### config.mk
export PLATFORM = asap7
export DESIGN_NAME = level_monitor
export DESIGN_NICKNAME = d
export VERILOG_FILES = /design/src/rtl/level_monitor.sv
export SDC_FILE = /design/constraint.sdc
export NUM_CORES = 1
export LEC_CHECK = 0
export BUFFER_PORTS_ARGS = -buffer_cell BUFx2_ASAP7_75t_R
export CORE_MARGIN = 1
export CORE_UTILIZATION = 40
export CORNER = BC
export CTS_CLUSTER_DIAMETER = 25
export DETAILED_ROUTE_END_ITERATION = 10
export GPL_TIMING_DRIVEN = 0
export SYNTH_ARGS = -nofsm -noshare
export SYNTH_HDL_FRONTEND = slang
export SYNTH_SLANG_ARGS = --single-unit
### constraint.sdc
# times in ps, capacitances in fF
create_clock -name clk -period 259 [get_ports clk]
set_input_delay 25.9 -clock clk [delete_from_list [all_inputs] [get_ports clk]]
set_output_delay 25.9 -clock clk [all_outputs]
set_load 5 [all_outputs]
### src/rtl/level_monitor.sv
// Level monitor for the filtered power word: windowed peak through a one-entry
// valid/ready buffer, plus a debounced above/below decision with hysteresis.
module level_monitor #(
    parameter int WIDTH = 28,
    parameter int DEB_W = 8,
    parameter int DEC_W = 16
) (
    input  logic             clk,
    input  logic             reset,
    input  logic             enable,
    input  logic [WIDTH-1:0] signal_in,
    input  logic [WIDTH-1:0] thresh_hi,
    input  logic [WIDTH-1:0] thresh_lo,
    input  logic [DEB_W-1:0] debounce,
    input  logic [DEC_W-1:0] decim,
    output logic [WIDTH-1:0] level_data,
    output logic             level_valid,
    input  logic             level_ready,
    output logic             above,
    output logic             event_pulse,
    output logic             overrun
);

    localparam logic [DEB_W-1:0] DEB_ZERO = {DEB_W{1'b0}};
    localparam logic [DEB_W-1:0] DEB_ONE  = {{(DEB_W-1){1'b0}}, 1'b1};
    localparam logic [DEC_W-1:0] DEC_ZERO = {DEC_W{1'b0}};
    localparam logic [DEC_W-1:0] DEC_ONE  = {{(DEC_W-1){1'b0}}, 1'b1};
    localparam logic [WIDTH-1:0] DAT_ZERO = {WIDTH{1'b0}};

    typedef enum logic [1:0] {
        ST_LOW  = 2'd0,
        ST_RISE = 2'd1,
        ST_HIGH = 2'd2,
        ST_FALL = 2'd3
    } state_t;

    state_t           state_r;
    state_t           state_next_s;
    logic [DEB_W-1:0] deb_cnt_r;
    logic [DEB_W-1:0] deb_cnt_next_s;
    logic [DEC_W-1:0] win_cnt_r;
    logic [WIDTH-1:0] peak_r;
    logic [WIDTH-1:0] peak_next_s;
    logic             qual_up_s;
    logic             qual_dn_s;
    logic             win_end_s;
    logic             transfer_s;
    logic             load_s;
    logic             edge_event_s;

    assign qual_up_s  = (signal_in > thresh_hi);
    assign qual_dn_s  = (signal_in < thresh_lo);
    assign win_end_s  = enable && (win_cnt_r == decim);
    assign transfer_s = level_valid && level_ready;
    // A finished window may only enter the buffer if it is empty or draining now.
    assign load_s     = win_end_s && (!level_valid || transfer_s);

    // Running peak including the current sample; first sample of a window restarts it.
    always_comb begin
        peak_next_s = peak_r;
        if (win_cnt_r == DEC_ZERO) begin
            peak_next_s = signal_in;
        end else if (signal_in > peak_r) begin
            peak_next_s = signal_in;
        end else begin
            peak_next_s = peak_r;
        end
    end

    // Detector next-state: debounce counter counts consecutive qualifying samples.
    always_comb begin
        state_next_s   = state_r;
        deb_cnt_next_s = deb_cnt_r;
        edge_event_s   = 1'b0;
        case (state_r)
            ST_LOW: begin
                if (qual_up_s && (debounce == DEB_ZERO)) begin
                    state_next_s   = ST_HIGH;
                    deb_cnt_next_s = DEB_ZERO;
                    edge_event_s   = 1'b1;
                end else if (qual_up_s) begin
                    state_next_s   = ST_RISE;
                    deb_cnt_next_s = DEB_ONE;
                end else begin
                    state_next_s   = ST_LOW;
                end
            end
            ST_RISE: begin
                if (qual_up_s && (deb_cnt_r == debounce)) begin
                    state_next_s   = ST_HIGH;
                    deb_cnt_next_s = DEB_ZERO;
                    edge_event_s   = 1'b1;
                end else if (qual_up_s) begin
                    deb_cnt_next_s = deb_cnt_r + DEB_ONE;
                end else begin
                    state_next_s   = ST_LOW;
                    deb_cnt_next_s = DEB_ZERO;
                end
            end
            ST_HIGH: begin
                if (qual_dn_s && (debounce == DEB_ZERO)) begin
                    state_next_s   = ST_LOW;
                    deb_cnt_next_s = DEB_ZERO;
                    edge_event_s   = 1'b1;
                end else if (qual_dn_s) begin
                    state_next_s   = ST_FALL;
                    deb_cnt_next_s = DEB_ONE;
                end else begin
                    state_next_s   = ST_HIGH;
                end
            end
            ST_FALL: begin
                if (qual_dn_s && (deb_cnt_r == debounce)) begin
                    state_next_s   = ST_LOW;
                    deb_cnt_next_s = DEB_ZERO;
                    edge_event_s   = 1'b1;
                end else if (qual_dn_s) begin
                    deb_cnt_next_s = deb_cnt_r + DEB_ONE;
                end else begin
                    state_next_s   = ST_HIGH;
                    deb_cnt_next_s = DEB_ZERO;
                end
            end
            default: begin
                state_next_s   = ST_LOW;
                deb_cnt_next_s = DEB_ZERO;
            end
        endcase
    end

    // Detector state, debounce counter and registered decision outputs.
    always_ff @(posedge clk or negedge reset) begin
        if (!reset) begin
            state_r     <= ST_LOW;
            deb_cnt_r   <= DEB_ZERO;
            above       <= 1'b0;
            event_pulse <= 1'b0;
        end else if (enable) begin
            state_r     <= state_next_s;
            deb_cnt_r   <= deb_cnt_next_s;
            above       <= (state_next_s == ST_HIGH) || (state_next_s == ST_FALL);
            event_pulse <= edge_event_s;
        end else begin
            event_pulse <= 1'b0;
        end
    end

    // Window counter wraps on reaching decim or by natural overflow if decim was lowered.
    always_ff @(posedge clk or negedge reset) begin
        if (!reset) begin
            win_cnt_r <= DEC_ZERO;
            peak_r    <= DAT_ZERO;
        end else if (enable) begin
            peak_r    <= peak_next_s;
            win_cnt_r <= win_end_s ? DEC_ZERO : (win_cnt_r + DEC_ONE);
        end else begin
            peak_r    <= peak_r;
            win_cnt_r <= win_cnt_r;
        end
    end

    // Single-entry result buffer; a result arriving while full is dropped and flagged.
    always_ff @(posedge clk or negedge reset) begin
        if (!reset) begin
            level_data  <= DAT_ZERO;
            level_valid <= 1'b0;
            overrun     <= 1'b0;
        end else if (load_s) begin
            level_data  <= peak_next_s;
            level_valid <= 1'b1;
        end else if (win_end_s) begin
            overrun     <= 1'b1;
        end else if (transfer_s) begin
            level_valid <= 1'b0;
        end else begin
            level_valid <= level_valid;
        end
    end

endmodule

Word-level counts from Yosys, hierarchy flattened. Cells that the tools add are included.

Bits of input ports: 112. Register bits: 86. Word-level logic and storage cells: 72. Output and inout port bits: 32.

Bitwise gates (word level): 1. Muxes and demuxes: 30. Add/subtract/negate cells: 2. Reduce and logical (&&, ||, !) cells: 17. Eq/ne operators: 10. Magnitude comparators: 3.

Operators by type and width (count): 8-bit two-way mux (8); 28-bit greater-than comparator (2); 28-bit two-way mux (2); 8-bit case mux with 4 select lines (1); 28-bit less-than comparator (1); 16-bit by 1-bit adder with 16-bit output, second input constant (1); 16-bit == test (1); 16-bit zero test (1); 16-bit two-way mux (1); 2-bit two-way mux (6); 1-bit two-way mux (10); 8-bit by 1-bit adder with 8-bit output, second input constant (1); 2-bit == test, second input constant (4); 8-bit == test (1); 8-bit zero test (1); 2-bit case mux with 4 select lines (1); 1-bit logical AND (7); 3-bit inequality test, second input constant (2); 1-bit case mux with 4 select lines (1); 2-bit AND reduction (2); 3-bit AND reduction (1); 2-bit by 1-bit == test with 1-bit output, second input constant (1); 2-bit zero test (1); 1-bit logical OR (2); other kinds (4) (4).

Logic depth before layout (Yosys ltp). Gate-level depths: netlist (run 1).

Depth after elaboration: 6. Depth in mapped cells: 11. Gate-level depth less buffers: 8.

Worst setup path after synthesis (run 1). Ideal clock, no wire load.

Path type: register to register. From: register win_cnt_r[9]. To: register level_data[8]. Required time: 243.8 ps. Clock period less this slack: 280.5 ps. Data arrival time: 265.4 ps. Stages on the path, launching flop included: 11. Path buffers: 3. Library setup time: 15.2 ps. Setup slack: -21.5 ps. Path through: DFFASRHQNx1 > XOR2x2 > AND5x1 > AND5x1 > AND4x1 > BUFx2 > AND2x2 > BUFx3 > BUFx3 > NOR2x1 > AOI21x1.

Longest elaborated chain between the ends: 3. Elaborated cells between the ends (all ways): 5. Classes of those cells: 1 x eq/ne; 1 x mux; 3 x reduce/logical.

RTL lines: from (decl) (RTL line 41) `logic [DEC_W-1:0] win_cnt_r;`; from (signal assigned) (RTL line 155) `win_cnt_r <= win_end_s ? DEC_ZERO : (win_cnt_r + DEC_ONE);`; from (signal assigned) (RTL line 158) `win_cnt_r <= win_cnt_r;`; 16-bit == test (RTL line 53) `assign win_end_s = enable && (win_cnt_r == decim);`; 1-bit logical AND (RTL line 53); 1-bit logical AND (RTL line 56) `assign load_s = win_end_s && (!level_valid || transfer_s);`; to (signal assigned) (RTL line 169) `level_data <= peak_next_s;`; to (decl) (RTL line 16) `output logic [WIDTH-1:0] level_data,`.

Several ways; a longest one is shown, not always the timed one. A chain may end at the register's enable or synchronous reset.

Final worst setup path (run 1).
From: register peak_r[9]. To: register level_data[6].

Longest elaborated chain between the ends: 3.

RTL lines: from (decl) (RTL line 42) `logic [WIDTH-1:0] peak_r;`; from (signal assigned) (RTL line 154) `peak_r <= peak_next_s;`; from (signal assigned) (RTL line 157) `peak_r <= peak_r;`; 28-bit greater-than comparator (RTL line 63) `end else if (signal_in > peak_r) begin`; 28-bit two-way mux (RTL line 63); 28-bit two-way mux (RTL line 61) `if (win_cnt_r == DEC_ZERO) begin`.

Every way passes these cells.

==> impl_metrics.toml, run 1 <==
[drt]
route.vias.total = 8647
first_pass_iters = 6
drtIter0Drc = 177
wl_um = 2710
drc = 0
wl_per_cell_um = 2.25
m2Wirelength_um = 1060
wl_m4_um = 186
viasPerCell = 7.19
ant_nets = 0
dr_wl_m3_um = 1310

[outcome]
violations = "negative setup slack"
status = "complete, but fails checks"

[sta]
drv_slew = 0
max_slew_margin = 0.806
finalWorstSetupSlack_ps = -20.9
fin_worst_skew_ps = 4.90
min_period_ps = 280
max_freq_mhz = 3570
hold_viol_final = 0
finalSetupViolations = 56
worst_pin_slew_ps = 62.2
fin_crit_sh = 1.08
rsz0062_at_grt = "yes"

[power_and_ir_drop]
p_comb_frac = 0.593
pwr-share-seq = 0.282
p_int_mw = 1.57
cellLeakagePower_nw = 76.2
max-vdd-ir-drop_uv = 11700
p_switching_mw = 1.12
clkPwrFrac = 0.125
swShare = 0.416
p_per_area_nw_per_um2 = 20000

[floorplanning]
die_w_um = 18.5
io_pins = 144
core_area_um2 = 267
start_util = 0.409
fp-row-count = 60
dieArea_um2 = 343
die_y_um = 18.5

[clock_network]
cts.path.max_buffers = 2
clk_pin_slew_worst_paths_ps = 23
cts_sinks = 85
cts_tree = "built"
clock_latency_ps = 52
cts_buffers = 9
h-tree-depth = 3
root_buffer = "BUFx4"

[logic_synthesis]
ys_warn_count = 1
ys_types = 48
yosysTopAreaCell = "DFFASRHQNx1"
synth_top_area_share = 0.295
yosys-top-cells-area = "DFFASRHQNx1 30%, XNOR2x2 8.2%, AOI21x1 6.7%"
asyncSetResetFlopFracSynth = 1.00
netlist_instances = 815
synth_common_cells = "102 x INVx1, 85 x DFFASRHQNx1, 63 x AOI21x1"
ys.flop_type = "DFFASRHQNx1"
syn_area_um2 = 109
syn_avg_cell_area_um2 = 0.134
ys_ff_latch = 85
synth_most_common_cell = "INVx1"
yosysSeqAreaShare = 0.295

[final_layout]
regArea_um2 = 32.2
instances_no_fill = 1203
multi_input_area_um2 = 67.8
fin_nets = 1190
syn2layout_area_growth_pct = 23.0
n_fill_cell = 1525
diodes = 0
fin_area_um2 = 134
layout-drive-gt1-share = 0.423
final_util = 0.504

[critical_path]
critPathArrivalTime_ps = 319
cp_common_cell = "BUFx6f"
crit_slowest_cell = "DFFASRHQNx1"
critPathTopFamily = "simple AND/OR/NAND/NOR gates"
cp-start-kind = "flip-flop"
worstPathRequired_ps = 298
cp_slowest_stage_delay_ps = 51
worst_setup_path_end_kind = "flip-flop"
path_class = "flip-flop to flip-flop"
crit_fanout = 10
path_buf_inv = 2
critical_path.cell_chain = "AO22x2 -> OR5x1 -> OR3x1 -> OR4x1 -> AND3x2 -> BUFx6f -> BUFx6f -> OA211x2 -> AO21x1 -> AOI21x1"

[place]
gp_congestion = 0.580
port_buffers = 123
placed_area_um2 = 126
dp_hpwl_um = 2120
dpl.cell_count = 1142
pre_cts_slack_ps = -32.2

[global_route]
grt_max_degree = 86
grt_overflow = 0
grt_usage = 0.0949
grt_pass1_wl_um = 4140
first_global_vias = 7967

[flow_run]
max-cap-violations = 0

[hold_path]
hp-class = "input port to flip-flop"
==> worst paths after layout <==
| kind | from | endpoint | slack, ps | cells after the start |
|---|---|---|---|---|
| worst max-delay path | peak_r[9]$_DFFE_PN0P_ | level_data[6]$_DFFE_PN0P_ | -21 | 10 |
| worst min-delay path | level_ready | level_valid$_DFFE_PN0P_ | 5 | 4 |
| worst max register to register | peak_r[9]$_DFFE_PN0P_ | level_data[6]$_DFFE_PN0P_ | -21 | 10 |
| worst min register to register | overrun$_DFFE_PN0P_ | overrun$_DFFE_PN0P_ | 38 | 1 |
| max in group asynchronous | reset | peak_r[1]$_DFFE_PN0P_ | 186 | 5 |
| min in group asynchronous | reset | deb_cnt_r[1]$_DFFE_PN0P_ | 6 | 4 |
==> cell type report <==
cell class / count / area share
Tie cell: 85 / 0.0277
Clock buffer: 9 / 0.00684
Tap cell: 120 / 0.0260
Timing Repair Buffer: 168 / 0.101
Multi-Input combinational cell: 570 / 0.504
Clock inverter: 7 / 0.0123
Sequential cell: 85 / 0.240
Buffer: 55 / 0.0477
Inverter: 104 / 0.0342
==> power groups by stage <==
stage          clock (mW)  combinational (mW)  sequential, mW
2_1_floorplan           0                1.23           0.762
3_3_place_gp            0                1.41           0.792
3_5_place_dp            0                1.41           0.791
4_1_cts             0.341                1.56           0.761
5_1_grt             0.355                1.65           0.769
6_report            0.335                1.59           0.757
==> per-stage QoR <==
stage / total power [mW] / setup TNS (ps) / hold WS, ps
after detailed placement: 2.20 / -1535 / 38.4
after global placement: 2.20 / -1561 / 37.9
after CTS: 2.66 / -709 / 1.92
after floorplan: 1.99 / -105 / 9.00
after global routing: 2.77 / -1166 / 1.84
final: 2.68 / -821 / 5.38
==> worst reg2reg max path, stage delays in order (launching register included) <==
cell	delay, ps
DFFASRHQNx1	51
AO22x2	23
OR5x1	36
OR3x1	25
OR4x1	28
AND3x2	19
BUFx6f	16
BUFx6f	16
OA211x2	25
AO21x1	19
AOI21x1	10
==> state kept, by name (all words and copies together), names as in the netlist <==
name         count
level_data      28
peak_r          28
win_cnt_r       16
deb_cnt_r        8
above            1
event_pulse      1
level_valid      1
overrun          1
state_r          1
==> cells by family (layout without fill, tap and decap cells) <==
family / Yosys count / after routing / synth area share
other: 1 / 85 / 0.000400
AND/OR/NAND/NOR: 217 / 217 / 0.187
buffers and inverters: 159 / 343 / 0.0878
flip-flops: 85 / 85 / 0.295
XOR/XNOR: 84 / 84 / 0.124
adder cells (fa/ha/maj): 5 / 5 / 0.00601
AO/OA/AOI/OAI: 264 / 264 / 0.300
==> routing by layer <==
metal / vias up / track usage / share of wire
M1: 3297 / - / -
M2: 4799 / 0.218 / 0.39
M3: 428 / 0.190 / 0.48
M4: 119 / 0.0202 / 0.069
M5: 4 / 0.0364 / 0.058
M6: 0 / 0 / 0
M7: - / 0 / 0
==> cell usage in the layout, fill, tap and decap left out, types with 3 or more instances in the layout <==
cell type       n
OR5x1           7
XNOR2x2        56
NOR2x2          3
BUFx4           9
AO31x2          9
NOR2x1         48
AND3x1         49
CKINVDCx6p67    3
DFFASRHQNx1    85
OR3x1          10
OAI21x1        18
AND4x1         16
OA21x2         18
OAI22x1         7
AOI211x1        3
OR4x1           9
XOR2x2         26
OA22x2          8
BUFx12f         6
OR2x2           5
BUFx3          31
AOI22x1         8
NAND2x1        24
AO22x1         16
AO221x2         5
AO221x1         8
AND5x1          6
MAJx2           5
AO21x1         47
INVx1         102
BUFx2         160
OA211x2        40
TIEHIx1        85
OA31x2          4
AOI21x1        63
BUFx4f          3
NAND3x1         5
AO32x1          3
BUFx6f         21
AND2x2         26
==> repair_timing <==
item,CTS,global route
hold buffers,7,3
pin swaps,20,4
gates cloned,5,0
setup buffers,21,7
setup endpoints to repair,59,58
hold endpoints to repair,10,8
gates resized for setup,24,0
(Power assumes the default switching activity.)
==> inputs of run 2 (changes only) <==
--- a/config.mk
+++ b/config.mk
@@ -6,12 +6,15 @@
 export NUM_CORES = 1
 export LEC_CHECK = 0
 export BUFFER_PORTS_ARGS = -buffer_cell BUFx2_ASAP7_75t_R
+export CELL_PAD_IN_SITES_DETAIL_PLACEMENT = 0
+export CELL_PAD_IN_SITES_GLOBAL_PLACEMENT = 1
 export CORE_MARGIN = 1
 export CORE_UTILIZATION = 40
 export CORNER = BC
 export CTS_CLUSTER_DIAMETER = 25
 export DETAILED_ROUTE_END_ITERATION = 10
 export GPL_TIMING_DRIVEN = 0
+export PLACE_DENSITY_LB_ADDON = 0.1
 export SYNTH_ARGS = -nofsm -noshare
 export SYNTH_HDL_FRONTEND = slang
 export SYNTH_SLANG_ARGS = --single-unit
==> impl_metrics.toml, run 2 (same netlist as run 1, synthesis figures left out) <==
[hold_path]
hp-class = "input port to flip-flop"
hold_depth = 4

[sta]
worst_pin_slew_ps = 85.7
hold-worst-slack_ps = 4.39
finalSetupViolations = 56
hold_viol_final = 0
max_freq_mhz = 3630
fin_worst_skew_ps = 4.91
finalWorstSetupSlack_ps = -16.2
drv_slew = 0
max_slew_margin = 0.732
fin_crit_sh = 1.06
rsz0062_at_grt = "yes"
min_period_ps = 275

[final_layout]
instances_no_fill = 1212
final_common_cell = "BUFx2"
final_cell_mix = "152 x BUFx2, 102 x INVx1, 85 x DFFASRHQNx1, 85 x TIEHIx1, 63 x AOI21x1"
diodes = 0
fin_nets = 1199
syn2layout_area_growth_pct = 23.7
final_util = 0.506
layout-drive-gt1-share = 0.429
top_regs = "level_data x28, peak_r x28, win_cnt_r x16"

[place]
port_buffers = 123
dp_hpwl_um = 2120
dpl.cell_count = 1142
pre_cts_slack_ps = -23.2
gp_congestion = 0.560

[floorplanning]
fp-row-count = 60
io_pins = 144
die_y_um = 18.5
core_area_um2 = 267
die_w_um = 18.5
dieArea_um2 = 343
start_util = 0.409

[clock_network]
h-tree-depth = 3
clock_latency_ps = 50
clk_pin_slew_worst_paths_ps = 23
cts_sinks = 85
root_buffer = "BUFx4"
cts_tree = "built"
cts.path.max_buffers = 2
cts_buffers = 9

[drt]
route.vias.total = 8768
ant_nets = 0
wl_per_cell_um = 2.32
first_pass_iters = 4
drc = 0
viasPerCell = 7.23
drtIter0Drc = 172
wl_um = 2820

[outcome]
violations = "negative setup slack"
status = "complete, but fails checks"

[critical_path]
critPathArrivalTime_ps = 312
path_class = "flip-flop to flip-flop"
worstPathRequired_ps = 296
cp-start-kind = "flip-flop"
crit_fanout = 7
worst_setup_path_end_kind = "flip-flop"
ff2ff_path_depth = 10

[global_route]
first_global_vias = 8034
grt_overflow = 0
grt_pass1_wl_um = 4270
grt_max_degree = 86
grt_usage = 0.0971

[power_and_ir_drop]
power_mw = 2.77
p_per_area_nw_per_um2 = 20500
max-vdd-ir-drop_uv = 6980
cellLeakagePower_nw = 77.9

[flow_run]
max-cap-violations = 0
[run 2: cell count changes in the layout (fill, tap and decap cells not counted), moves of 3 or more]
cell / change
CKINVDCx6p67: -3
BUFx2: -8
BUFx3: +11
BUFx6f: +5
[run 2: routing by layer]
metal	routed length [um]	share of wire	track usage	up-vias
M1	-	-	-	3315
M2	1190	0.42	0.238	4887
M3	1320	0.47	0.189	485
M4	223	0.079	0.0232	81
M5	84	0.030	0.0249	0
M6	0	0	0	0
M7	0	0	0	-
[run 2: area by class of cell]
cell class	count	area (um2)
Buffer	55	6.72
Clock buffer	10	1.15
Clock inverter	6	0.525
Fill cell	1532	132
Inverter	104	4.59
Multi-Input combinational cell	570	67.9
Sequential cell	85	32.2
Tap cell	120	3.50
Tie cell	85	3.72
Timing Repair Buffer	177	14.8
[run 2: path summary, 6_finish.rpt]
kind                                        from                         end  slack [ps]
max                        peak_r[9]$_DFFE_PN0P_   level_data[7]$_DFFE_PN0P_         -16
min reg2reg                  overrun$_DFFE_PN0P_         overrun$_DFFE_PN0P_          37
min                                  level_ready     level_valid$_DFFE_PN0P_           4
min in group asynchronous                  reset       peak_r[6]$_DFFE_PN0P_           9
max reg2reg                peak_r[9]$_DFFE_PN0P_   level_data[7]$_DFFE_PN0P_         -16
max in group asynchronous                  reset  level_data[17]$_DFFE_PN0P_         191
[run 2: what timing repair did]
action | in CTS | in global routing
hold buffers | 5 | 3
pin swaps | 31 | 24
setup buffers | 26 | 12
gates resized for setup | 31 | 9
cloned | 4 | 2
endpoints found under the hold margin | 8 | 19
setup endpoints to repair | 59 | 59
[run 2: worst max-delay path: stages, from the launching register on]
cell and delay (ps):
DFFASRHQNx1 50, AO22x2 23, OR5x1 37, OR3x1 25, OR4x1 24, AND3x2 15
BUFx6f 17, BUFx12f 15, OA211x2 22, AO21x1 20, AOI21x1 10
[run 2: power by group]
part           leakage [nW]  switching [mW]  internal (mW)
combinational          67.1           0.765          0.939
sequential             9.48           0.165          0.587
clock                  1.30           0.193          0.125
[run 2: metrics by stage]
step / instance area, um2 / TNS, ps
floorplan: 114 / -105
global placement: 126 / -1216
detailed placement: 126 / -1120
CTS: 133 / -450
global route: 135 / -967
finish: 135 / -628
==> inputs of run 3 (changes only) <==
--- a/config.mk
+++ b/config.mk
@@ -15,6 +15,7 @@
 export DETAILED_ROUTE_END_ITERATION = 10
 export GPL_TIMING_DRIVEN = 0
 export PLACE_DENSITY_LB_ADDON = 0.1
+export SETUP_SLACK_MARGIN = 10.0
 export SYNTH_ARGS = -nofsm -noshare
 export SYNTH_HDL_FRONTEND = slang
 export SYNTH_SLANG_ARGS = --single-unit
==> impl_metrics.toml, run 3 (same netlist as run 1, synthesis figures left out) <==
[critical_path]
path_class = "flip-flop to flip-flop"
cp-start-kind = "flip-flop"
critPathArrivalTime_ps = 313
cp_slowest_stage_delay_ps = 51
crit_fanout = 8
path_buf_inv = 2
crit_slowest_cell = "DFFASRHQNx1"
worst_setup_path_end_kind = "flip-flop"
critPathTopFamily = "simple AND/OR/NAND/NOR gates"
crit_path_start = "peak_r[9]$_DFFE_PN0P_"
worstPathRequired_ps = 297
r2r_start = "peak_r[9]$_DFFE_PN0P_"
critical_path.cell_chain = "AO22x2 -> OR5x1 -> OR3x1 -> OR4x1 -> AND3x2 -> BUFx6f -> BUFx12f -> OA211x2 -> AO21x1 -> AOI21x1"

[global_route]
grt_overflow = 0
first_global_vias = 7999
grt_max_degree = 86
grt_pass1_wl_um = 4290
grt_usage = 0.0988

[sta]
max_freq_mhz = 3640
hold_viol_final = 0
drv_slew = 0
fin_crit_sh = 1.06
max_slew_margin = 0.690
finalWorstSetupSlack_ps = -16.1
fin_worst_skew_ps = 5.51
worst_pin_slew_ps = 99.1
rsz0062_at_grt = "yes"
tns_ps = -653
min_period_ps = 275
finalSetupViolations = 58

[final_layout]
final_common_cell = "BUFx2"
n_fill_cell = 1490
multi_input_area_um2 = 67.9
regArea_um2 = 32.2
layout-drive-gt1-share = 0.428
diodes = 0
syn2layout_area_growth_pct = 23.9
final_cell_mix = "156 x BUFx2, 102 x INVx1, 85 x DFFASRHQNx1, 85 x TIEHIx1, 63 x AOI21x1"
top_regs = "level_data x28, peak_r x28, win_cnt_r x16"
fin_nets = 1197
fin_area_um2 = 135

[power_and_ir_drop]
cellLeakagePower_nw = 77.5
p_switching_mw = 1.14
clkPwrFrac = 0.118
max-vdd-ir-drop_uv = 8120
p_comb_frac = 0.608
swShare = 0.414
pwr-share-seq = 0.274
p_per_area_nw_per_um2 = 20300
p_int_mw = 1.61

[place]
dp_hpwl_um = 2160
port_buffers = 123
gp_congestion = 0.570
placed_area_um2 = 127

[drt]
ant_nets = 0
drc = 0
first_pass_iters = 4
wl_um = 2860
wl_per_cell_um = 2.37
viasPerCell = 7.37
drtIter0Drc = 177
route.vias.total = 8914

[clock_network]
h-tree-depth = 3
cts.path.max_buffers = 2
root_buffer = "BUFx4"
clk_pin_slew_worst_paths_ps = 25
cts_sinks = 85
cts_tree = "built"
cts_buffers = 9
clock_latency_ps = 52

[flow_run]
max-cap-violations = 0

[outcome]
status = "complete, but fails checks"
violations = "negative setup slack"

[floorplanning]
start_util = 0.409
io_pins = 144
dieArea_um2 = 343
core_area_um2 = 267
fp-row-count = 60
die_w_um = 18.5
die_y_um = 18.5

[hold_path]
min_from = "signal_in[24]"
hp-class = "input port to flip-flop"
[run 3: worst register-to-register path, stage by stage, from the launching register on]
cell and delay [ps]:
DFFASRHQNx1 51, AO22x2 25, OR5x1 36, OR3x1 25, OR4x1 25, AND3x2 16, BUFx6f 17, BUFx12f 17
OA211x2 22, AO21x1 20, AOI21x1 10
[run 3: final timing paths]
path | slack, ps | depth (start not counted) | end
max | -16 | 10 | level_data[7]$_DFFE_PN0P_
min | 2 | 4 | level_data[24]$_DFFE_PN0P_
max reg2reg | -16 | 10 | level_data[7]$_DFFE_PN0P_
min reg2reg | 37 | 1 | overrun$_DFFE_PN0P_
max in group asynchronous | 183 | 5 | win_cnt_r[10]$_DFFE_PN0P_
min in group asynchronous | 9 | 4 | deb_cnt_r[6]$_DFFE_PN0P_
[run 3: through the flow]
stage / hold WS (ps) / utilization / total power [mW] / setup WS, ps / cells
after floorplan: 9.00 / - / 1.99 / -6.03 / 899
after global placement: 37.1 / 0.476 / 2.22 / -30.6 / 1142
after detailed placement: 37.2 / 0.476 / 2.22 / -30.0 / 1142
after CTS: 1.64 / 0.498 / 2.69 / -17.4 / 1193
after global routing: 0.895 / 0.507 / 2.84 / -21.7 / 1210
final: 2.41 / 0.507 / 2.75 / -16.1 / 1210
[run 3: what timing repair did]
action                     4_1_cts  5_1_grt
setup endpoints to repair       59       60
hold endpoints to repair        10       14
hold buffers                     7        3
setup buffers                   25       12
gates resized for setup         17        8
cloned                           3        0
pin swaps                       22       22
[run 3: final cells by class]
cell class	count	share of cell area
Multi-Input combinational cell	570	0.502
Sequential cell	85	0.238
Timing Repair Buffer	175	0.105
Buffer	55	0.0513
Inverter	104	0.0339
Tie cell	85	0.0275
Tap cell	120	0.0259
Clock inverter	7	0.0100
Clock buffer	9	0.00679
[run 3: power by group through the flow]
stage | clock [mW] | sequential, mW | combinational, mW
6_report | 0.324 | 0.754 | 1.67
5_1_grt | 0.345 | 0.764 | 1.73
4_1_cts | 0.329 | 0.760 | 1.60
3_5_place_dp | 0 | 0.791 | 1.43
3_3_place_gp | 0 | 0.792 | 1.43
2_1_floorplan | 0 | 0.762 | 1.23
[run 3: routing by layer]
layer,track usage,up-vias,routed length [um]
M7,0,-,0
M4,0.0240,88,254
M1,-,3310,-
M5,0.0201,0,77
M2,0.245,4973,1190
M6,0,0,0
M3,0.193,543,1340
